This design was run with a modified .lib file in place of the original IHP SG13G2 PDK's. Gate delays, capacitances and power were changed (see the excerpt below), so these are not the results of the original IHP SG13G2. The PDK's .lef, .gds and wire RC files are unchanged.

--- src/rtl/sensor_hub_pkg.sv ---
// Shared definitions for the sensor hub: FSM encoding, ASCII constants, message layout.
// Pure declarations; no timing or flow-control behaviour.
package sensor_hub_pkg;

  typedef enum logic [2:0] {
    IDLE,
    I2C_REQ,
    I2C_WAIT,
    FORMAT,
    SEND
  } state_t;

  localparam logic [7:0] ASCII_T     = 8'h54;
  localparam logic [7:0] ASCII_E_LC  = 8'h65;
  localparam logic [7:0] ASCII_M     = 8'h6D;
  localparam logic [7:0] ASCII_P     = 8'h70;
  localparam logic [7:0] ASCII_SP    = 8'h20;
  localparam logic [7:0] ASCII_EQ    = 8'h3D;
  localparam logic [7:0] ASCII_MINUS = 8'h2D;
  localparam logic [7:0] ASCII_E     = 8'h45;
  localparam logic [7:0] ASCII_R     = 8'h52;
  localparam logic [7:0] ASCII_CR    = 8'h0D;
  localparam logic [7:0] ASCII_LF    = 8'h0A;

  localparam int PREFIX_LEN  = 7;
  localparam int MAX_MSG_LEN = 13;
  localparam int ERR_MSG_LEN = 12;

  // "Temp = " shared by every message
  function automatic logic [7:0] prefix_byte(input logic [3:0] idx);
    logic [7:0] b;
    case (idx)
      4'd0:    b = ASCII_T;
      4'd1:    b = ASCII_E_LC;
      4'd2:    b = ASCII_M;
      4'd3:    b = ASCII_P;
      4'd4:    b = ASCII_SP;
      4'd5:    b = ASCII_EQ;
      4'd6:    b = ASCII_SP;
      default: b = 8'h00;
    endcase
    return b;
  endfunction

  function automatic logic [7:0] err_byte(input logic [3:0] idx);
    logic [7:0] b;
    case (idx)
      4'd7:    b = ASCII_E;
      4'd8:    b = ASCII_R;
      4'd9:    b = ASCII_R;
      4'd10:   b = ASCII_CR;
      4'd11:   b = ASCII_LF;
      default: b = prefix_byte(idx);
    endcase
    return b;
  endfunction

  function automatic logic [7:0] digit_char(input logic [3:0] d);
    return {4'h3, d};
  endfunction

endpackage

--- src/rtl/bin2bcd_seq.sv ---
// Iterative shift-add-3 binary to BCD converter: start loads, done pulses 8 cycles later.
// No backpressure; digits hold until the next start.
module bin2bcd_seq
  import sensor_hub_pkg::*;
(
  input  logic       clk,
  input  logic       rst,
  input  logic       start,
  input  logic [7:0] bin_in,
  output logic       done,
  output logic [3:0] hund,
  output logic [3:0] tens,
  output logic [3:0] ones
);

  logic [7:0]  bin_q;
  logic [11:0] bcd_q;
  logic [7:0]  bcd_adj;
  logic [2:0]  iter;
  logic        running;

  // hundreds never exceeds 1 before the last shift, so only tens/ones need adjusting
  always_comb begin
    bcd_adj = bcd_q[7:0];
    if (bcd_q[3:0] >= 4'd5) bcd_adj[3:0] = bcd_q[3:0] + 4'd3;
    if (bcd_q[7:4] >= 4'd5) bcd_adj[7:4] = bcd_q[7:4] + 4'd3;
  end

  always_ff @(posedge clk or posedge rst) begin
    if (rst) begin
      bin_q   <= 8'h00;
      bcd_q   <= 12'h000;
      iter    <= 3'd0;
      running <= 1'b0;
      done    <= 1'b0;
    end else begin
      done <= 1'b0;
      if (start) begin
        bin_q   <= bin_in;
        bcd_q   <= 12'h000;
        iter    <= 3'd0;
        running <= 1'b1;
      end else if (running) begin
        bcd_q <= {bcd_q[10:8], bcd_adj, bin_q[7]};
        bin_q <= {bin_q[6:0], 1'b0};
        iter  <= iter + 3'd1;
        if (iter == 3'd7) begin
          running <= 1'b0;
          done    <= 1'b1;
        end
      end
    end
  end

  assign hund = bcd_q[11:8];
  assign tens = bcd_q[7:4];
  assign ones = bcd_q[3:0];

endmodule

--- src/rtl/sensor_poll_sequencer.sv ---
// Polls the I2C temperature sensor (trigger or timer) and streams "Temp = <v>\r\n" to UART TX.
// Trigger edge to i2c_start: 2 cycles; tx_valid holds each byte stable until tx_ready accepts it.
module sensor_poll_sequencer
  import sensor_hub_pkg::*;
#(
  parameter int POLL_CYCLES        = 1_000_000,
  parameter int I2C_TIMEOUT_CYCLES = 50_000
) (
  input  logic       clk,
  input  logic       rst,
  input  logic       trigger,
  input  logic       auto_en,
  output logic       i2c_start,
  input  logic       i2c_done,
  input  logic       i2c_ack_err,
  input  logic [7:0] i2c_data,
  output logic [7:0] tx_data,
  output logic       tx_valid,
  input  logic       tx_ready,
  output logic       busy,
  output logic [7:0] err_count
);

  state_t      state, state_n;
  logic        trig_q;
  logic        trig_rise;
  logic        pending;
  logic [31:0] poll_cnt;
  logic        poll_tc;
  logic [31:0] to_cnt;
  logic        neg_q;
  logic        err_flag;
  logic [3:0]  idx;
  logic [3:0]  msg_len;
  logic [7:0]  msg [MAX_MSG_LEN];

  logic        bcd_start;
  logic        bcd_done;
  logic [3:0]  bcd_hund, bcd_tens, bcd_ones;
  logic [7:0]  mag;

  logic        set_err;
  logic        load_msg;
  logic        xfer;
  logic        last_byte;
  logic [7:0]  cur_byte;
  logic [7:0]  build_msg [MAX_MSG_LEN];
  logic [3:0]  build_pos;
  logic [3:0]  build_len;

  assign trig_rise = trigger & ~trig_q;
  assign poll_tc   = auto_en && (poll_cnt == 32'(POLL_CYCLES - 1));
  assign mag       = i2c_data[7] ? (~i2c_data + 8'd1) : i2c_data;

  bin2bcd_seq u_bcd (
    .clk    (clk),
    .rst    (rst),
    .start  (bcd_start),
    .bin_in (mag),
    .done   (bcd_done),
    .hund   (bcd_hund),
    .tens   (bcd_tens),
    .ones   (bcd_ones)
  );

  // The error message is constant, so it is read straight from the package instead of the buffer
  assign cur_byte  = err_flag ? err_byte(idx) : msg[idx];
  assign last_byte = err_flag ? (idx == 4'(ERR_MSG_LEN - 1)) : (idx == msg_len - 4'd1);

  always_comb begin
    state_n   = state;
    i2c_start = 1'b0;
    tx_valid  = 1'b0;
    tx_data   = 8'h00;
    busy      = (state != IDLE);
    bcd_start = 1'b0;
    set_err   = 1'b0;
    load_msg  = 1'b0;
    xfer      = 1'b0;
    case (state)
      IDLE: begin
        if (pending) state_n = I2C_REQ;
      end
      I2C_REQ: begin
        i2c_start = 1'b1;
        state_n   = I2C_WAIT;
      end
      I2C_WAIT: begin
        if (i2c_done) begin
          if (i2c_ack_err) begin
            set_err = 1'b1;
            state_n = SEND;
          end else begin
            bcd_start = 1'b1;
            state_n   = FORMAT;
          end
        end else if (to_cnt == 32'd1) begin
          set_err = 1'b1;
          state_n = SEND;
        end
      end
      FORMAT: begin
        if (bcd_done) begin
          load_msg = 1'b1;
          state_n  = SEND;
        end
      end
      SEND: begin
        tx_valid = 1'b1;
        tx_data  = cur_byte;
        if (tx_ready) begin
          xfer = 1'b1;
          if (last_byte) state_n = IDLE;
        end
      end
      default: state_n = IDLE;
    endcase
  end

  // Message layout: prefix, optional '-', digits without leading zeros, CR LF
  always_comb begin
    for (int i = 0; i < MAX_MSG_LEN; i++) build_msg[i] = 8'h00;
    for (int i = 0; i < PREFIX_LEN; i++) build_msg[i] = prefix_byte(4'(i));
    build_pos = 4'(PREFIX_LEN);
    if (neg_q) begin
      build_msg[build_pos] = ASCII_MINUS;
      build_pos            = build_pos + 4'd1;
    end
    if (bcd_hund != 4'd0) begin
      build_msg[build_pos] = digit_char(bcd_hund);
      build_pos            = build_pos + 4'd1;
    end
    if ((bcd_hund != 4'd0) || (bcd_tens != 4'd0)) begin
      build_msg[build_pos] = digit_char(bcd_tens);
      build_pos            = build_pos + 4'd1;
    end
    build_msg[build_pos]        = digit_char(bcd_ones);
    build_msg[build_pos + 4'd1] = ASCII_CR;
    build_msg[build_pos + 4'd2] = ASCII_LF;
    build_len                   = build_pos + 4'd3;
  end

  always_ff @(posedge clk or posedge rst) begin
    if (rst) begin
      state     <= IDLE;
      trig_q    <= 1'b0;
      pending   <= 1'b0;
      poll_cnt  <= 32'd0;
      to_cnt    <= 32'd0;
      neg_q     <= 1'b0;
      err_flag  <= 1'b0;
      err_count <= 8'h00;
      idx       <= 4'd0;
      msg_len   <= 4'd0;
    end else begin
      state  <= state_n;
      trig_q <= trigger;

      // A new request in the consuming cycle wins, so it is never dropped
      if (trig_rise || poll_tc)           pending <= 1'b1;
      else if (state == IDLE)             pending <= 1'b0;

      if (!auto_en || poll_tc) poll_cnt <= 32'd0;
      else                     poll_cnt <= poll_cnt + 32'd1;

      if (state == I2C_REQ)       to_cnt <= 32'(I2C_TIMEOUT_CYCLES);
      else if (state == I2C_WAIT) to_cnt <= to_cnt - 32'd1;

      if (bcd_start) neg_q <= i2c_data[7];

      if (set_err) begin
        err_flag <= 1'b1;
        if (err_count != 8'hFF) err_count <= err_count + 8'd1;
      end else if (xfer && last_byte) begin
        err_flag <= 1'b0;
      end

      if (set_err || load_msg) idx <= 4'd0;
      else if (xfer)           idx <= idx + 4'd1;

      if (load_msg) msg_len <= build_len;
    end
  end

  always_ff @(posedge clk) begin
    if (load_msg) begin
      for (int i = 0; i < MAX_MSG_LEN; i++) msg[i] <= build_msg[i];
    end
  end

endmodule

--- config.mk ---
export PLATFORM = ihp-sg13g2
export DESIGN_NAME = sensor_poll_sequencer
export DESIGN_NICKNAME = d
export VERILOG_FILES = /design/src/rtl/sensor_hub_pkg.sv /design/src/rtl/bin2bcd_seq.sv /design/src/rtl/sensor_poll_sequencer.sv
export SDC_FILE = /design/constraint.sdc
export NUM_CORES = 1
export LEC_CHECK = 0
export BUFFER_PORTS_ARGS = -buffer_cell sg13g2_buf_2
export CAP_MARGIN = 20
export CORE_MARGIN = 20
export CORE_UTILIZATION = 55
export CTS_CLUSTER_SIZE = 7
export DETAILED_ROUTE_END_ITERATION = 8
export LIB_FILES = /design/modified/sg13g2_stdcell_typ_1p20V_25C.lib
export PLACE_DENSITY = 0.77
export SYNTH_ARGS = -nofsm -noshare
export SYNTH_HDL_FRONTEND = slang
export SYNTH_SLANG_ARGS = --single-unit
--- constraint.sdc ---
create_clock -name clk -period 3.2 [get_ports clk]
set_input_delay 0.96 -clock clk [delete_from_list [all_inputs] [get_ports clk]]
set_output_delay 0.96 -clock clk [all_outputs]
set_load 0.02 [all_outputs]
--- ihp-sg13g2_excerpts/config.mk ---
# Excerpt of ihp-sg13g2/config.mk
# The design's config.mk overrides what is set with ?=.
export DONT_USE_CELLS += \
sg13g2_lgcp_1 \
sg13g2_sighold \
sg13g2_slgcp_1 \
sg13g2_dfrbp_2
export IO_PLACER_V ?= Metal2
export IO_PLACER_H ?= Metal3
export MIN_ROUTING_LAYER    ?= Metal2
export MAX_ROUTING_LAYER    ?= Metal5
--- ihp-sg13g2_excerpts/tech.lef ---
# Excerpt of ihp-sg13g2/lef/sg13g2_tech.lef
LAYER Metal1
  TYPE ROUTING ;
  DIRECTION HORIZONTAL ;
  PITCH 0.42 ;
  WIDTH 0.16 ;
END Metal1
LAYER Metal2
  TYPE ROUTING ;
  DIRECTION VERTICAL ;
  PITCH 0.48 ;
  WIDTH 0.20 ;
END Metal2
LAYER Metal3
  TYPE ROUTING ;
  DIRECTION HORIZONTAL ;
  PITCH 0.42 ;
  WIDTH 0.20 ;
END Metal3
LAYER Metal4
  TYPE ROUTING ;
  DIRECTION VERTICAL ;
  PITCH 0.48 ;
  WIDTH 0.20 ;
END Metal4
LAYER Metal5
  TYPE ROUTING ;
  DIRECTION HORIZONTAL ;
  PITCH 0.42 ;
  WIDTH 0.20 ;
END Metal5
# Excerpt of ihp-sg13g2/lef/sg13g2_stdcell.lef
SITE CoreSite
  CLASS CORE ;
  SIZE 0.48 BY 3.78 ;
END CoreSite
--- ihp-sg13g2_excerpts/setRC.tcl ---
# Excerpt of ihp-sg13g2/setRC.tcl
# Resistance in kohm and capacitance in pF, per um of wire. Final timing uses extracted values instead.
set_layer_rc -layer Metal2 -resistance 2.53519E-03 -capacitance 1.69121E-04
set_layer_rc -layer Metal3 -resistance 1.54329E-03 -capacitance 1.82832E-04
set_layer_rc -layer Metal4 -resistance 6.31424E-04 -capacitance 1.66454E-04
set_layer_rc -layer Metal5 -resistance 6.84051E-04 -capacitance 8.57431E-05
set_wire_rc -signal -resistance 2.07259E-03 -capacitance 1.73072E-04
set_wire_rc -clock -resistance 2.48603E-03 -capacitance 1.44812E-04
--- ihp-sg13g2_excerpts/modified/cells.lib ---
/* Modified .lib (not the original IHP SG13G2 values) */
/* An excerpt, not the whole library; the values are the modified ones that the flow read. Cells:
   for some kinds of gate, the type with the most total area after synthesis of the first run. It
   also covers part of the worst setup path after layout of the first run. Delay tables are given
   for some arcs of that path, cut to the rows and columns near its slews and loads. Where several
   tables fit an arc's edges, the slowest sets its delay; tables that set no delay on this path are
   left out. The other tables are samples, cut to their first index points. Other cells, attributes
   and tables are omitted. */
/* /design/modified/sg13g2_stdcell_typ_1p20V_25C.lib (modified) */
library (sg13g2_stdcell_typ_1p20V_25C) {
  delay_model : table_lookup;
  capacitive_load_unit (1,pf);
  leakage_power_unit : "1pW";
  time_unit : "1ns";
  voltage_unit : "1V";
  nom_voltage : 1.2;
  power_lut_template (POWER_7x7ds1) {
    variable_1 : input_transition_time;
    variable_2 : total_output_net_capacitance;
  }
  lu_table_template (TIMING_DELAY_7x7ds1) {
    variable_1 : input_net_transition;
    variable_2 : total_output_net_capacitance;
  }
  power_lut_template (passive_POWER_7x1ds1) {
    variable_1 : input_transition_time;
  }
  cell (sg13g2_a21oi_1) {
    area : 9.072;
    cell_leakage_power : 69.831;
    pin (Y) {
      direction : "output";
      function : "!((A1*A2)+B1)";
      max_capacitance : 0.3;
      timing () {
        related_pin : "A1";
        timing_sense : negative_unate;
        timing_type : combinational;
        cell_rise (TIMING_DELAY_7x7ds1) {
          index_1 ("0.0186, 0.0966, 0.174");
          index_2 ("0.001, 0.0234");
          values ( \
            "0.0426883, 0.16262", \
            "0.0661095, 0.192157", \
            "0.0789303, 0.216991" \
          );
        }
      }
    }
    pin (A1) {
      direction : "input";
      capacitance : 0.00241114;
    }
    pin (A2) {
      direction : "input";
      capacitance : 0.00243959;
    }
    pin (B1) {
      direction : "input";
      capacitance : 0.00230263;
    }
  }
  cell (sg13g2_and2_1) {
    area : 9.072;
    cell_leakage_power : 81.1899;
    pin (X) {
      direction : "output";
      function : "(A*B)";
      max_capacitance : 0.3;
      timing () {
        related_pin : "A";
        timing_sense : positive_unate;
        timing_type : combinational;
        cell_rise (TIMING_DELAY_7x7ds1) {
          index_1 ("0.0186, 0.0966");
          index_2 ("0.001, 0.0234");
          values ( \
            "0.0616567, 0.125626", \
            "0.0915931, 0.156468" \
          );
        }
      }
    }
    pin (A) {
      direction : "input";
      capacitance : 0.00200862;
    }
    pin (B) {
      direction : "input";
      capacitance : 0.00200353;
    }
  }
  cell (sg13g2_buf_1) {
    area : 7.2576;
    cell_leakage_power : 82.7377;
    pin (X) {
      direction : "output";
      function : "A";
      max_capacitance : 0.3;
    }
    pin (A) {
      direction : "input";
      capacitance : 0.00221812;
    }
  }
  cell (sg13g2_buf_2) {
    area : 9.072;
    pin (X) {
      direction : "output";
      function : "A";
      max_capacitance : 0.6;
      timing () {
        related_pin : "A";
        timing_sense : positive_unate;
        timing_type : combinational;
        cell_rise (TIMING_DELAY_7x7ds1) {
          index_1 ("0.0966, 0.174, 0.3294");
          index_2 ("0.001, 0.0468");
          values ( \
            "0.066391, 0.116953", \
            "0.0835904, 0.135205", \
            "0.108482, 0.163099" \
          );
        }
      }
    }
    pin (A) {
      direction : "input";
      capacitance : 0.00256687;
    }
  }
  cell (sg13g2_dfrbpq_1) {
    area : 48.9888;
    cell_leakage_power : 454.359;
    pin (Q) {
      direction : "output";
      function : "IQ";
      max_capacitance : 0.3;
      timing () {
        related_pin : "CLK";
        timing_sense : non_unate;
        timing_type : rising_edge;
        cell_rise (TIMING_DELAY_7x7ds1) {
          index_1 ("0.0186, 0.0966");
          index_2 ("0.0234, 0.039");
          values ( \
            "0.292454, 0.349631", \
            "0.342807, 0.400137" \
          );
        }
      }
    }
    pin (CLK) {
      direction : "input";
      capacitance : 0.00224344;
      internal_power () {
        rise_power (passive_POWER_7x1ds1) {
          index_1 ("0.0186, 0.0966, 0.174");
          values ( \
            "0.0129248, 0.0124728, 0.0125037" \
          );
        }
      }
    }
    pin (D) {
      direction : "input";
      capacitance : 0.00114989;
    }
    pin (RESET_B) {
      direction : "input";
      capacitance : 0.00412019;
    }
    ff (IQ,IQN) {
      clear : "RESET_B'";
      clocked_on : "CLK";
      next_state : "D";
    }
  }
  cell (sg13g2_inv_1) {
    area : 5.4432;
    cell_leakage_power : 61.1131;
    pin (Y) {
      direction : "output";
      function : "!(A)";
      max_capacitance : 0.3;
      timing () {
        related_pin : "A";
        timing_sense : negative_unate;
        timing_type : combinational;
        cell_fall (TIMING_DELAY_7x7ds1) {
          index_1 ("0.0186, 0.0966, 0.174, 0.3294");
          index_2 ("0.0234, 0.039");
          values ( \
            "0.079363, 0.117269", \
            "0.129635, 0.17103", \
            "0.167085, 0.215789", \
            "0.223124, 0.285954" \
          );
        }
      }
    }
    pin (A) {
      direction : "input";
      capacitance : 0.00263805;
    }
  }
  cell (sg13g2_mux2_1) {
    area : 18.144;
    cell_leakage_power : 118.243;
    pin (X) {
      direction : "output";
      function : "(!S*A0)+(S*A1)";
      max_capacitance : 0.3;
      timing () {
        related_pin : "A0";
        timing_sense : positive_unate;
        timing_type : combinational;
        cell_rise (TIMING_DELAY_7x7ds1) {
          index_1 ("0.0186, 0.0966, 0.174");
          index_2 ("0.001, 0.0234, 0.039");
          values ( \
            "0.087094, 0.164946, 0.213881", \
            "0.126244, 0.204463, 0.253504", \
            "0.152886, 0.232089, 0.281288" \
          );
        }
      }
    }
    pin (A0) {
      direction : "input";
      capacitance : 0.00216883;
    }
    pin (A1) {
      direction : "input";
      capacitance : 0.00225;
    }
    pin (S) {
      direction : "input";
      capacitance : 0.00393924;
    }
  }
  cell (sg13g2_nand2_1) {
    area : 7.2576;
    cell_leakage_power : 45.4975;
    pin (Y) {
      direction : "output";
      function : "!(A*B)";
      max_capacitance : 0.3;
    }
    pin (A) {
      direction : "input";
      capacitance : 0.00282821;
    }
    pin (B) {
      direction : "input";
      capacitance : 0.00291856;
    }
  }
  cell (sg13g2_nand4_1) {
    area : 10.8864;
    pin (Y) {
      direction : "output";
      function : "!(A*B*C*D)";
      max_capacitance : 0.3;
      timing () {
        related_pin : "D";
        timing_sense : negative_unate;
        timing_type : combinational;
        cell_fall (TIMING_DELAY_7x7ds1) {
          index_1 ("0.0966, 0.174, 0.3294, 0.6408");
          index_2 ("0.001, 0.0234");
          values ( \
            "0.11641, 0.310284", \
            "0.135355, 0.335377", \
            "0.163164, 0.378796", \
            "0.200768, 0.451943" \
          );
        }
      }
    }
    pin (A) {
      direction : "input";
      capacitance : 0.00281361;
    }
    pin (B) {
      direction : "input";
      capacitance : 0.00295013;
    }
    pin (C) {
      direction : "input";
      capacitance : 0.00296849;
    }
    pin (D) {
      direction : "input";
      capacitance : 0.00293935;
    }
  }
  cell (sg13g2_nor2_1) {
    area : 7.2576;
    cell_leakage_power : 63.0219;
    pin (Y) {
      direction : "output";
      function : "!(A+B)";
      max_capacitance : 0.3;
      internal_power () {
        related_pin : "B";
        rise_power (POWER_7x7ds1) {
          index_1 ("0.0186, 0.0966");
          index_2 ("0.001, 0.0234");
          values ( \
            "0.00197527, 0.00234472", \
            "0.0019015, 0.00212074" \
          );
        }
      }
    }
    pin (A) {
      direction : "input";
      capacitance : 0.00218929;
    }
    pin (B) {
      direction : "input";
      capacitance : 0.00210172;
    }
  }
  cell (sg13g2_nor3_1) {
    area : 9.072;
    pin (Y) {
      direction : "output";
      function : "!(A+B+C)";
      max_capacitance : 0.3;
      timing () {
        related_pin : "B";
        timing_sense : negative_unate;
        timing_type : combinational;
        cell_rise (TIMING_DELAY_7x7ds1) {
          index_1 ("0.0186, 0.0966, 0.174");
          index_2 ("0.001, 0.0234");
          values ( \
            "0.0848813, 0.321496", \
            "0.114815, 0.355684", \
            "0.133783, 0.386908" \
          );
        }
      }
    }
    pin (A) {
      direction : "input";
      capacitance : 0.00216791;
    }
    pin (B) {
      direction : "input";
      capacitance : 0.00217603;
    }
    pin (C) {
      direction : "input";
      capacitance : 0.00208711;
    }
  }
  cell (sg13g2_o21ai_1) {
    area : 9.072;
    cell_leakage_power : 62.0536;
    pin (Y) {
      direction : "output";
      function : "!((A1+A2)*B1)";
      max_capacitance : 0.3;
      timing () {
        related_pin : "B1";
        timing_sense : negative_unate;
        timing_type : combinational;
        when : "(!A1 * A2)";
        cell_rise (TIMING_DELAY_7x7ds1) {
          index_1 ("0.0186, 0.0966, 0.174");
          index_2 ("0.001, 0.0234");
          values ( \
            "0.0199206, 0.0789359", \
            "0.0379939, 0.111915", \
            "0.0475093, 0.139422" \
          );
        }
      }
      internal_power () {
        related_pin : "B1";
        rise_power (POWER_7x7ds1) {
          index_1 ("0.0186, 0.0966");
          index_2 ("0.001, 0.0234");
          values ( \
            "0.00243386, 0.00317192", \
            "0.00221345, 0.00283272" \
          );
        }
      }
    }
    pin (A1) {
      direction : "input";
      capacitance : 0.0034727;
    }
    pin (A2) {
      direction : "input";
      capacitance : 0.00344082;
    }
    pin (B1) {
      direction : "input";
      capacitance : 0.00330592;
    }
  }
  cell (sg13g2_or3_1) {
    area : 12.7008;
    cell_leakage_power : 107.292;
    pin (X) {
      direction : "output";
      function : "(A+B+C)";
      max_capacitance : 0.3;
      timing () {
        related_pin : "A";
        timing_sense : positive_unate;
        timing_type : combinational;
        cell_rise (TIMING_DELAY_7x7ds1) {
          index_1 ("0.0186, 0.0966");
          index_2 ("0.001, 0.0234");
          values ( \
            "0.0645564, 0.132197", \
            "0.105442, 0.173477" \
          );
        }
      }
    }
    pin (A) {
      direction : "input";
      capacitance : 0.00238669;
    }
    pin (B) {
      direction : "input";
      capacitance : 0.00232542;
    }
    pin (C) {
      direction : "input";
      capacitance : 0.00221083;
    }
  }
  cell (sg13g2_tiehi) {
    area : 7.2576;
    cell_leakage_power : 54.5821;
    pin (L_HI) {
      direction : "output";
      function : "1";
    }
  }
  cell (sg13g2_xnor2_1) {
    area : 14.5152;
    cell_leakage_power : 151.918;
    pin (Y) {
      direction : "output";
      function : "!(A^B)";
      max_capacitance : 0.3;
      timing () {
        related_pin : "A";
        timing_sense : non_unate;
        timing_type : combinational;
        cell_rise (TIMING_DELAY_7x7ds1) {
          index_1 ("0.0186, 0.0966");
          index_2 ("0.001, 0.0234, 0.039");
          values ( \
            "0.0505884, 0.173366, 0.257003", \
            "0.0762022, 0.203282, 0.287257" \
          );
        }
      }
    }
    pin (A) {
      direction : "input";
      capacitance : 0.00399147;
    }
    pin (B) {
      direction : "input";
      capacitance : 0.0036127;
    }
  }
}
# results with the modified .lib
# Use of the excerpt's cells after synthesis of the first run

Instances and area:

| cell type        | count | area (um^2) |
|---|---|---|
| dfrbpq_1         | 133   | 6515.5 |
| nor2_1           | 94    | 682.2 |
| o21ai_1          | 65    | 589.7 |
| nand2_1          | 67    | 486.3 |
| xnor2_1          | 33    | 479.0 |
| a21oi_1          | 46    | 417.3 |
| buf_1            | 56    | 406.4 |
| mux2_1           | 14    | 254.0 |
| nor3_1           | 28    | 254.0 |
| and2_1           | 26    | 235.9 |
| inv_1            | 43    | 234.1 |
| nand4_1          | 21    | 228.6 |
| or3_1            | 7     | 88.9 |
| tiehi            | 1     | 7.3 |
| other types (20) | 190   | 2184.1 |
| total            | 824   | 13063.2 |

# Worst setup path after layout of the first run, arc by arc

Extracted parasitics: loads include the wires, and delays are computed at the effective capacitance, not at the whole load.

Kind: register -> output
Clock arrival at the launching flip-flop: 0.2463 ns

Arcs:

| cell type | timing arc | edge in and out | wire delay to the input (ns) | input transition (ns) | load capacitance (pF) | cell delay (ns) | arrival at the output (ns) |
|---|---|---|---|---|---|---|---|
| dfrbpq_1  | CLK -> Q   | rise -> rise    | 0.0000                       | 0.0164                | 0.0240                | 0.2930          | 0.5393 |
| inv_1     | A -> Y     | rise -> fall    | 0.0002                       | 0.1362                | 0.0293                | 0.1656          | 0.7050 |
| nor2_1    | B -> Y     | fall -> rise    | 0.0003                       | 0.1249                | 0.0294                | 0.2973          | 1.0026 |
| nand4_1   | D -> Y     | rise -> fall    | 0.0001                       | 0.3046                | 0.0042                | 0.1897          | 1.1924 |
| o21ai_1   | B1 -> Y    | fall -> rise    | 0.0000                       | 0.1077                | 0.0031                | 0.0464          | 1.2388 |
| nor3_1    | C -> Y     | rise -> fall    | 0.0000                       | 0.0619                | 0.0037                | 0.0527          | 1.2915 |
| nor3_1    | B -> Y     | fall -> rise    | 0.0000                       | 0.0619                | 0.0033                | 0.1263          | 1.4178 |
| buf_2     | A -> X     | rise -> rise    | 0.0000                       | 0.1008                | 0.0235                | 0.0920          | 1.5098 |

Arrival: 1.5102 ns
Data required time: 2.2400 ns
Setup slack: 0.7298 ns

# results with the modified .lib
==> results of run 1 <==
[sequential cells by signal (all words and copies together) (netlist names), 3 cells and up]
| register | count |
|---|---|
| msg_len | 4 |
| u_bcd.iter | 3 |
| u_bcd.bin_q | 8 |
| poll_cnt | 32 |
| msg | 21 |
| err_count | 8 |
| u_bcd.bcd_q | 12 |
| to_cnt | 32 |
| state | 3 |
| idx | 4 |
[path summary, 6_finish.rpt]
kind                             start              to  slack, ns  cells past startpoint
hold / removal               msg[7][4]       msg[7][4]       0.34                      2
setup reg to reg           poll_cnt[0]    poll_cnt[31]       1.26                      6
hold reg to reg              msg[7][4]       msg[7][4]       0.34                      2
max in group asynchronous          rst      to_cnt[26]       1.59                      6
setup / recovery                idx[1]      tx_data[1]       0.73                      7
min in group asynchronous          rst  u_bcd.bin_q[5]       1.00                      2
[cells in the mapped netlist, drive strengths merged]
library cell / number / area (um2)
a22oi: 12 / 130
nand4: 21 / 229
and3: 6 / 76.2
a21o: 12 / 154
mux2: 14 / 254
and2: 26 / 236
tielo: 1 / 7.26
a221oi: 6 / 87.1
nor2b: 19 / 172
a21oi: 46 / 417
nor4: 22 / 272
nand2: 68 / 497
mux4: 2 / 76.2
nor2: 95 / 693
or4: 3 / 43.5
tiehi: 1 / 7.26
xor2: 23 / 334
or3: 7 / 88.9
nand2b: 19 / 172
o21ai: 65 / 590
nand3b: 2 / 25.4
nand3: 43 / 390
buf: 57 / 430
nor3: 28 / 254
and4: 8 / 116
or2: 9 / 81.6
inv: 43 / 234
dfrbpq: 133 / 6520
xnor2: 33 / 479
[report_power, final]
group | switching [uW] | internal [uW] | total, uW
registers | 182 | 3230 | 3410
clock network | 564 | 1940 | 2500
logic | 656 | 629 | 1290
total | 1400 | 5790 | 7200
[area by class of cell]
cell class	instances	area [um2]	share of cell area [%]
clock buffers	54	1540	10.2
inverters	43	234	1.55
multi-input cells	589	5870	38.9
flip-flops and latches	133	6520	43.1
tie cells	22	160	1.06
repair buffers	100	784	5.19
[metrics by stage]
| step | total power, uW | area [um2] | util, % | instances |
|---|---|---|---|---|
| 2_1_floorplan | 4350 | 13200 | - | 844 |
| 3_3_place_gp | 4640 | 13600 | 58.4 | 887 |
| 3_5_place_dp | 4680 | 13600 | 58.4 | 887 |
| 4_1_cts | 7210 | 15100 | 65.0 | 941 |
| 5_1_grt | 7480 | 15100 | 65.0 | 941 |
| 6_report | 7200 | 15100 | 65.0 | 941 |
[per-layer routing]
| layer | global-route usage, % | vias to the layer above |
|---|---|---|
| Metal1 | - | 3131 |
| Metal2 | 21.4 | 2756 |
| Metal3 | 12.2 | 169 |
| Metal4 | 0.0120 | 0 |
| Metal5 | 0 | - |
[cells by family (layout without fill, tap and decap cells)]
family,count (synthesis),in the layout
compound gates,141,141
xor+xnor,56,56
buf+inv,100,197
flops,133,133
mux,16,16
other cells,2,22
simple gates,376,376
[worst max-delay path: stages, from the launching register on]
cell	delay, ns
dfrbpq_1	0.29
inv_1	0.17
nor2_1	0.30
nand4_1	0.19
o21ai_1	0.05
nor3_1	0.05
nor3_1	0.13
buf_2	0.09
[layout by cell type (no fill, tap or decap), types with 7 or more instances in the layout]
cell type	n
or3_1	7
dfrbpq_1	133
a21oi_1	46
or2_1	9
mux2_1	14
nand4_1	21
and4_1	8
o21ai_1	65
xnor2_1	33
buf_1	73
nor2_1	94
tiehi	21
nor2b_1	19
xor2_1	23
nand2b_1	19
nand3_1	43
buf_8	33
buf_2	32
and2_1	26
a22oi_1	12
nor3_1	28
a21o_1	11
nor4_1	19
nand2_1	67
buf_16	16
inv_1	43
==> flow_summary.ini, run 1 <==
[placement]
gp_congestion = 0.505
port_buffers = 32
place_ws_ns = 0.998
place_hpwl_mm = 16.0

[routing]
metal4WireLength_um = 872
ant_nets = 0
wl_metal2_mm = 11.8
dr_total_vias = 6056
highest_layer = Metal4
drc = 0
wl_metal3_mm = 9.23
drt-total-wl_mm = 21.9
post_drt_wl_per_cell_um = 23.3
routed_via_density = 6.44
drtIter0Drc = 329
drtPass1Iterations = 4

[grt]
grt_max_degree = 17
gr-total-overflow = 0
grt_pass1_wl_mm = 36.5
grt_usage_pct = 8.15
antenna_found_initial = 0
grt_pass1_vias = 6051

[sta]
relSlewSlack_pct = 71.0
hold_viol = 0
slew_viol_final = 0
setup_viol = 0
rsz0062_at_grt = no
setup_slack_ns = 0.730
tightest_slew_ns = 0.728
finalCritPeriodShare_pct = 77.2
period_needed_ns = 2.47
timing.setup.tns_ns = 0
drv_fanout = 1
holdWs_ns = 0.343
fin_skew_ns = 0.00916
max_freq_ghz = 0.405

[critical_path]
cp_data_required_time_ns = 2.24
worstSetupPathType = reg2out
endpoint_kind = output pin
path_max_fanout = 7
arrival_ns = 1.51
cp-start-kind = flop

[power]
leakage_uw = 0.539
vdd_drop_max_mv = 8.24
pwr_density_cell_mw_per_mm2 = 476

[final_layout]
synthToLayoutAreaGrowth_pct = 15.6
n_fill_cell = 1105
n_antenna_cell = 0
drive_above_1_share_pct = 9.25
fin_nets = 953

[logic_synthesis]
seq_area_frac_synth_pct = 49.9
synth_simple_gate_area_share_pct = 25.6
synth_area_mm2 = 0.0131
synthMuxAreaShare_pct = 2.53
synth_compound_area_share_pct = 10.6
synth_comb_area_leader = simple AND/OR/NAND/NOR gates
ys_warn_count = 4
syn_inst = 824
synth_xor_area_share_pct = 6.22
synth_seq_cells = 133
synth_cell_types = 34
postSynthAreaPerCell_um2 = 15.9

[job]
drv_cap = 0

[floorplan]
die_h_um = 194
fp.dieW_um = 194
io_pins = 34
die_area_mm2 = 0.0377
core_area_mm2 = 0.0232
rows = 40
start_util_pct = 56.3
nWellTaps = 0

[run_status]
violations = max-fanout violations
run_status = finished with violations

[clocking]
clock-sinks = 133
cts_buffers = 49
clockBufferDepth = 3
cts_resized = 0
htreeDepth = 5
postCtsSetupBuffers = 0
hold_buffers = 0
clock-root-buffer = buf_8
clock_latency_ns = 0.25
clk_pin_slew_worst_paths_ns = 0.02
cts_tree = built

[hold_path]
hold_class = reg2reg
Power figures use the tool's default switching activity.
==> run 2, diff against run 1 <==
- clock period: 3.2 -> 2.5 ns (I/O delays scaled with it)
# results with the modified .lib
==> run 2 against run 1 <==
Effect of this change:
- the run still ends with max-fanout violations unresolved
- register-to-register slack worse by 0.68 ns
- highest routed layer is now Metal5
- hold slack worse by 0.0058 ns
- critical path type unchanged
- non-clock buffer count is 3 higher
- routed wire length is 3.9% higher
- design area is 0.16% higher
- global-route usage is 0.21 points higher
- largest power group unchanged
- clock skew is 0.0029 ns lower
- combinational power is 28% higher
- power is 28% higher
- final cell count is 0.32% higher
==> flow_summary.ini, run 2 (synthesis results as in run 1) <==
[run_status]
run_status = finished with violations
violations = max-fanout violations

[final_layout]
drive_above_1_share_pct = 9.32
final_area_mm2 = 0.0151
top_regs = poll_cnt: 32 flops, to_cnt: 32 flops, msg: 21 flops
fin_nets = 956
layout_common_cells = 133 x dfrbpq_1, 94 x nor2_1, 76 x buf_1, 67 x nand2_1, 65 x o21ai_1
synthToLayoutAreaGrowth_pct = 15.8
final_common_cell = dfrbpq_1
n_antenna_cell = 0

[critical_path]
path_depth = 9
rr_endpoint = err_count[3]
cp_slowest_cell = dfrbpq_1
path_buf_inv = 3
startpoint = idx[1]
ff2ff_setup_slack_ns = 0.58
reg2reg_depth = 7
crit_family = buffers and inverters
endpoint_kind = output pin
worstSetupPathType = reg2out
cp-start-kind = flop
r2r-start = to_cnt[18]
cp_slowest_stage_delay_ns = 0.23
crit_end = tx_data[3]
path_max_fanout = 8
arrival_ns = 1.45
cp_cell_sequence = buf_1 -> buf_1 -> mux2_1 -> a22oi_1 -> nand2b_1 -> nand3_1 -> nand2b_1 -> a21oi_1 -> buf_2
cp_data_required_time_ns = 1.75

[floorplan]
io_pins = 34
die_area_mm2 = 0.0377
nWellTaps = 0
rows = 40
core_area_mm2 = 0.0232
die_h_um = 194
fp.dieW_um = 194
start_util_pct = 56.3

[clocking]
cts_tree = built
clock-sinks = 133
clockBufferDepth = 3
htreeDepth = 5
hold_buffers = 0
clk_pin_slew_worst_paths_ns = 0.02
clock_latency_ns = 0.25
clock-root-buffer = buf_8
cts_resized = 0
cts_buffers = 49
postCtsSetupBuffers = 0

[hold_path]
hold_class = reg2reg

[grt]
grt_pass1_wl_mm = 37.2
antenna_found_initial = 0
grt_usage_pct = 8.36
gr-total-overflow = 0
grt_max_degree = 17
grt_pass1_vias = 5951

[routing]
ant_nets = 0
drtIter0Drc = 442
wl_metal3_mm = 9.22
drt-total-wl_mm = 22.8
metal4WireLength_um = 892
drc = 0
dr_total_vias = 6149
routed_via_density = 6.51
drtPass1Iterations = 5
post_drt_wl_per_cell_um = 24.1
highest_layer = Metal5
wl_metal2_mm = 12.6

[placement]
port_buffers = 32
place_hpwl_mm = 16.7
dpl_cell_area_mm2 = 0.0136
gp_congestion = 0.502

[sta]
period_needed_ns = 2.20
rsz0062_at_grt = no
relSlewSlack_pct = 82.2
max_freq_ghz = 0.456
slew_viol_final = 0
setup_viol = 0
tightest_slew_ns = 0.447
finalCritPeriodShare_pct = 87.8
drv_fanout = 1
hold_viol = 0
fin_skew_ns = 0.00631
timing.setup.tns_ns = 0

[power]
leakage_uw = 0.537
vdd_drop_max_mv = 8.33
pwr_density_cell_mw_per_mm2 = 609

[job]
drv_cap = 0
-- run 2: worst reg2reg max path, stage by stage (launching register included) --
cell      delay (ns)
dfrbpq_1        0.27
nor4_1          0.27
nand4_1         0.33
nor4_2          0.31
a21o_2          0.19
buf_1           0.12
nand4_1         0.15
xnor2_1         0.11
-- run 2: area by class of cell --
| cell class | instances | area [um2] |
|---|---|---|
| inverter | 43 | 236 |
| multi-input combinational | 589 | 5870 |
| clock buffer | 54 | 1540 |
| tie | 22 | 160 |
| timing repair buffer | 103 | 806 |
| sequential | 133 | 6520 |
| fill | 1108 | 8100 |
-- run 2: worst min path at each step --
stage	from	end	slack, ns	cells after the start
6_report	to_cnt[27]	to_cnt[27]	0.34	2
5_1_grt	to_cnt[27]	to_cnt[27]	0.36	2
4_1_cts	to_cnt[27]	to_cnt[27]	0.34	2
3_5_place_dp	to_cnt[27]	to_cnt[27]	0.33	2
3_3_place_gp	to_cnt[27]	to_cnt[27]	0.32	2
2_1_floorplan	to_cnt[27]	to_cnt[27]	0.31	2
-- run 2: where the power goes --
part           switching, uW  total, uW  internal [uW]
clock network            713       3190           2480
registers                238       4370           4130
logic                    845       1650            802
total                   1800       9210           7410
-- run 2: metal layers --
| metal | global-route usage, % | vias up |
|---|---|---|
| Metal5 | 0 | - |
| Metal4 | 0.0599 | 2 |
| Metal3 | 11.9 | 185 |
| Metal2 | 22.7 | 2823 |
| Metal1 | - | 3139 |
-- run 2: metrics by stage --
step | utilization (%) | total power [uW] | worst slack, ns | hold WS (ns) | cells
2_1_floorplan | - | 5560 | 0.551 | 0.310 | 844
3_3_place_gp | 58.5 | 5910 | 0.641 | 0.324 | 890
3_5_place_dp | 58.5 | 5990 | 0.579 | 0.331 | 890
4_1_cts | 65.1 | 9210 | 0.319 | 0.338 | 944
5_1_grt | 65.1 | 9550 | 0.196 | 0.361 | 944
6_report | 65.1 | 9210 | 0.305 | 0.337 | 944
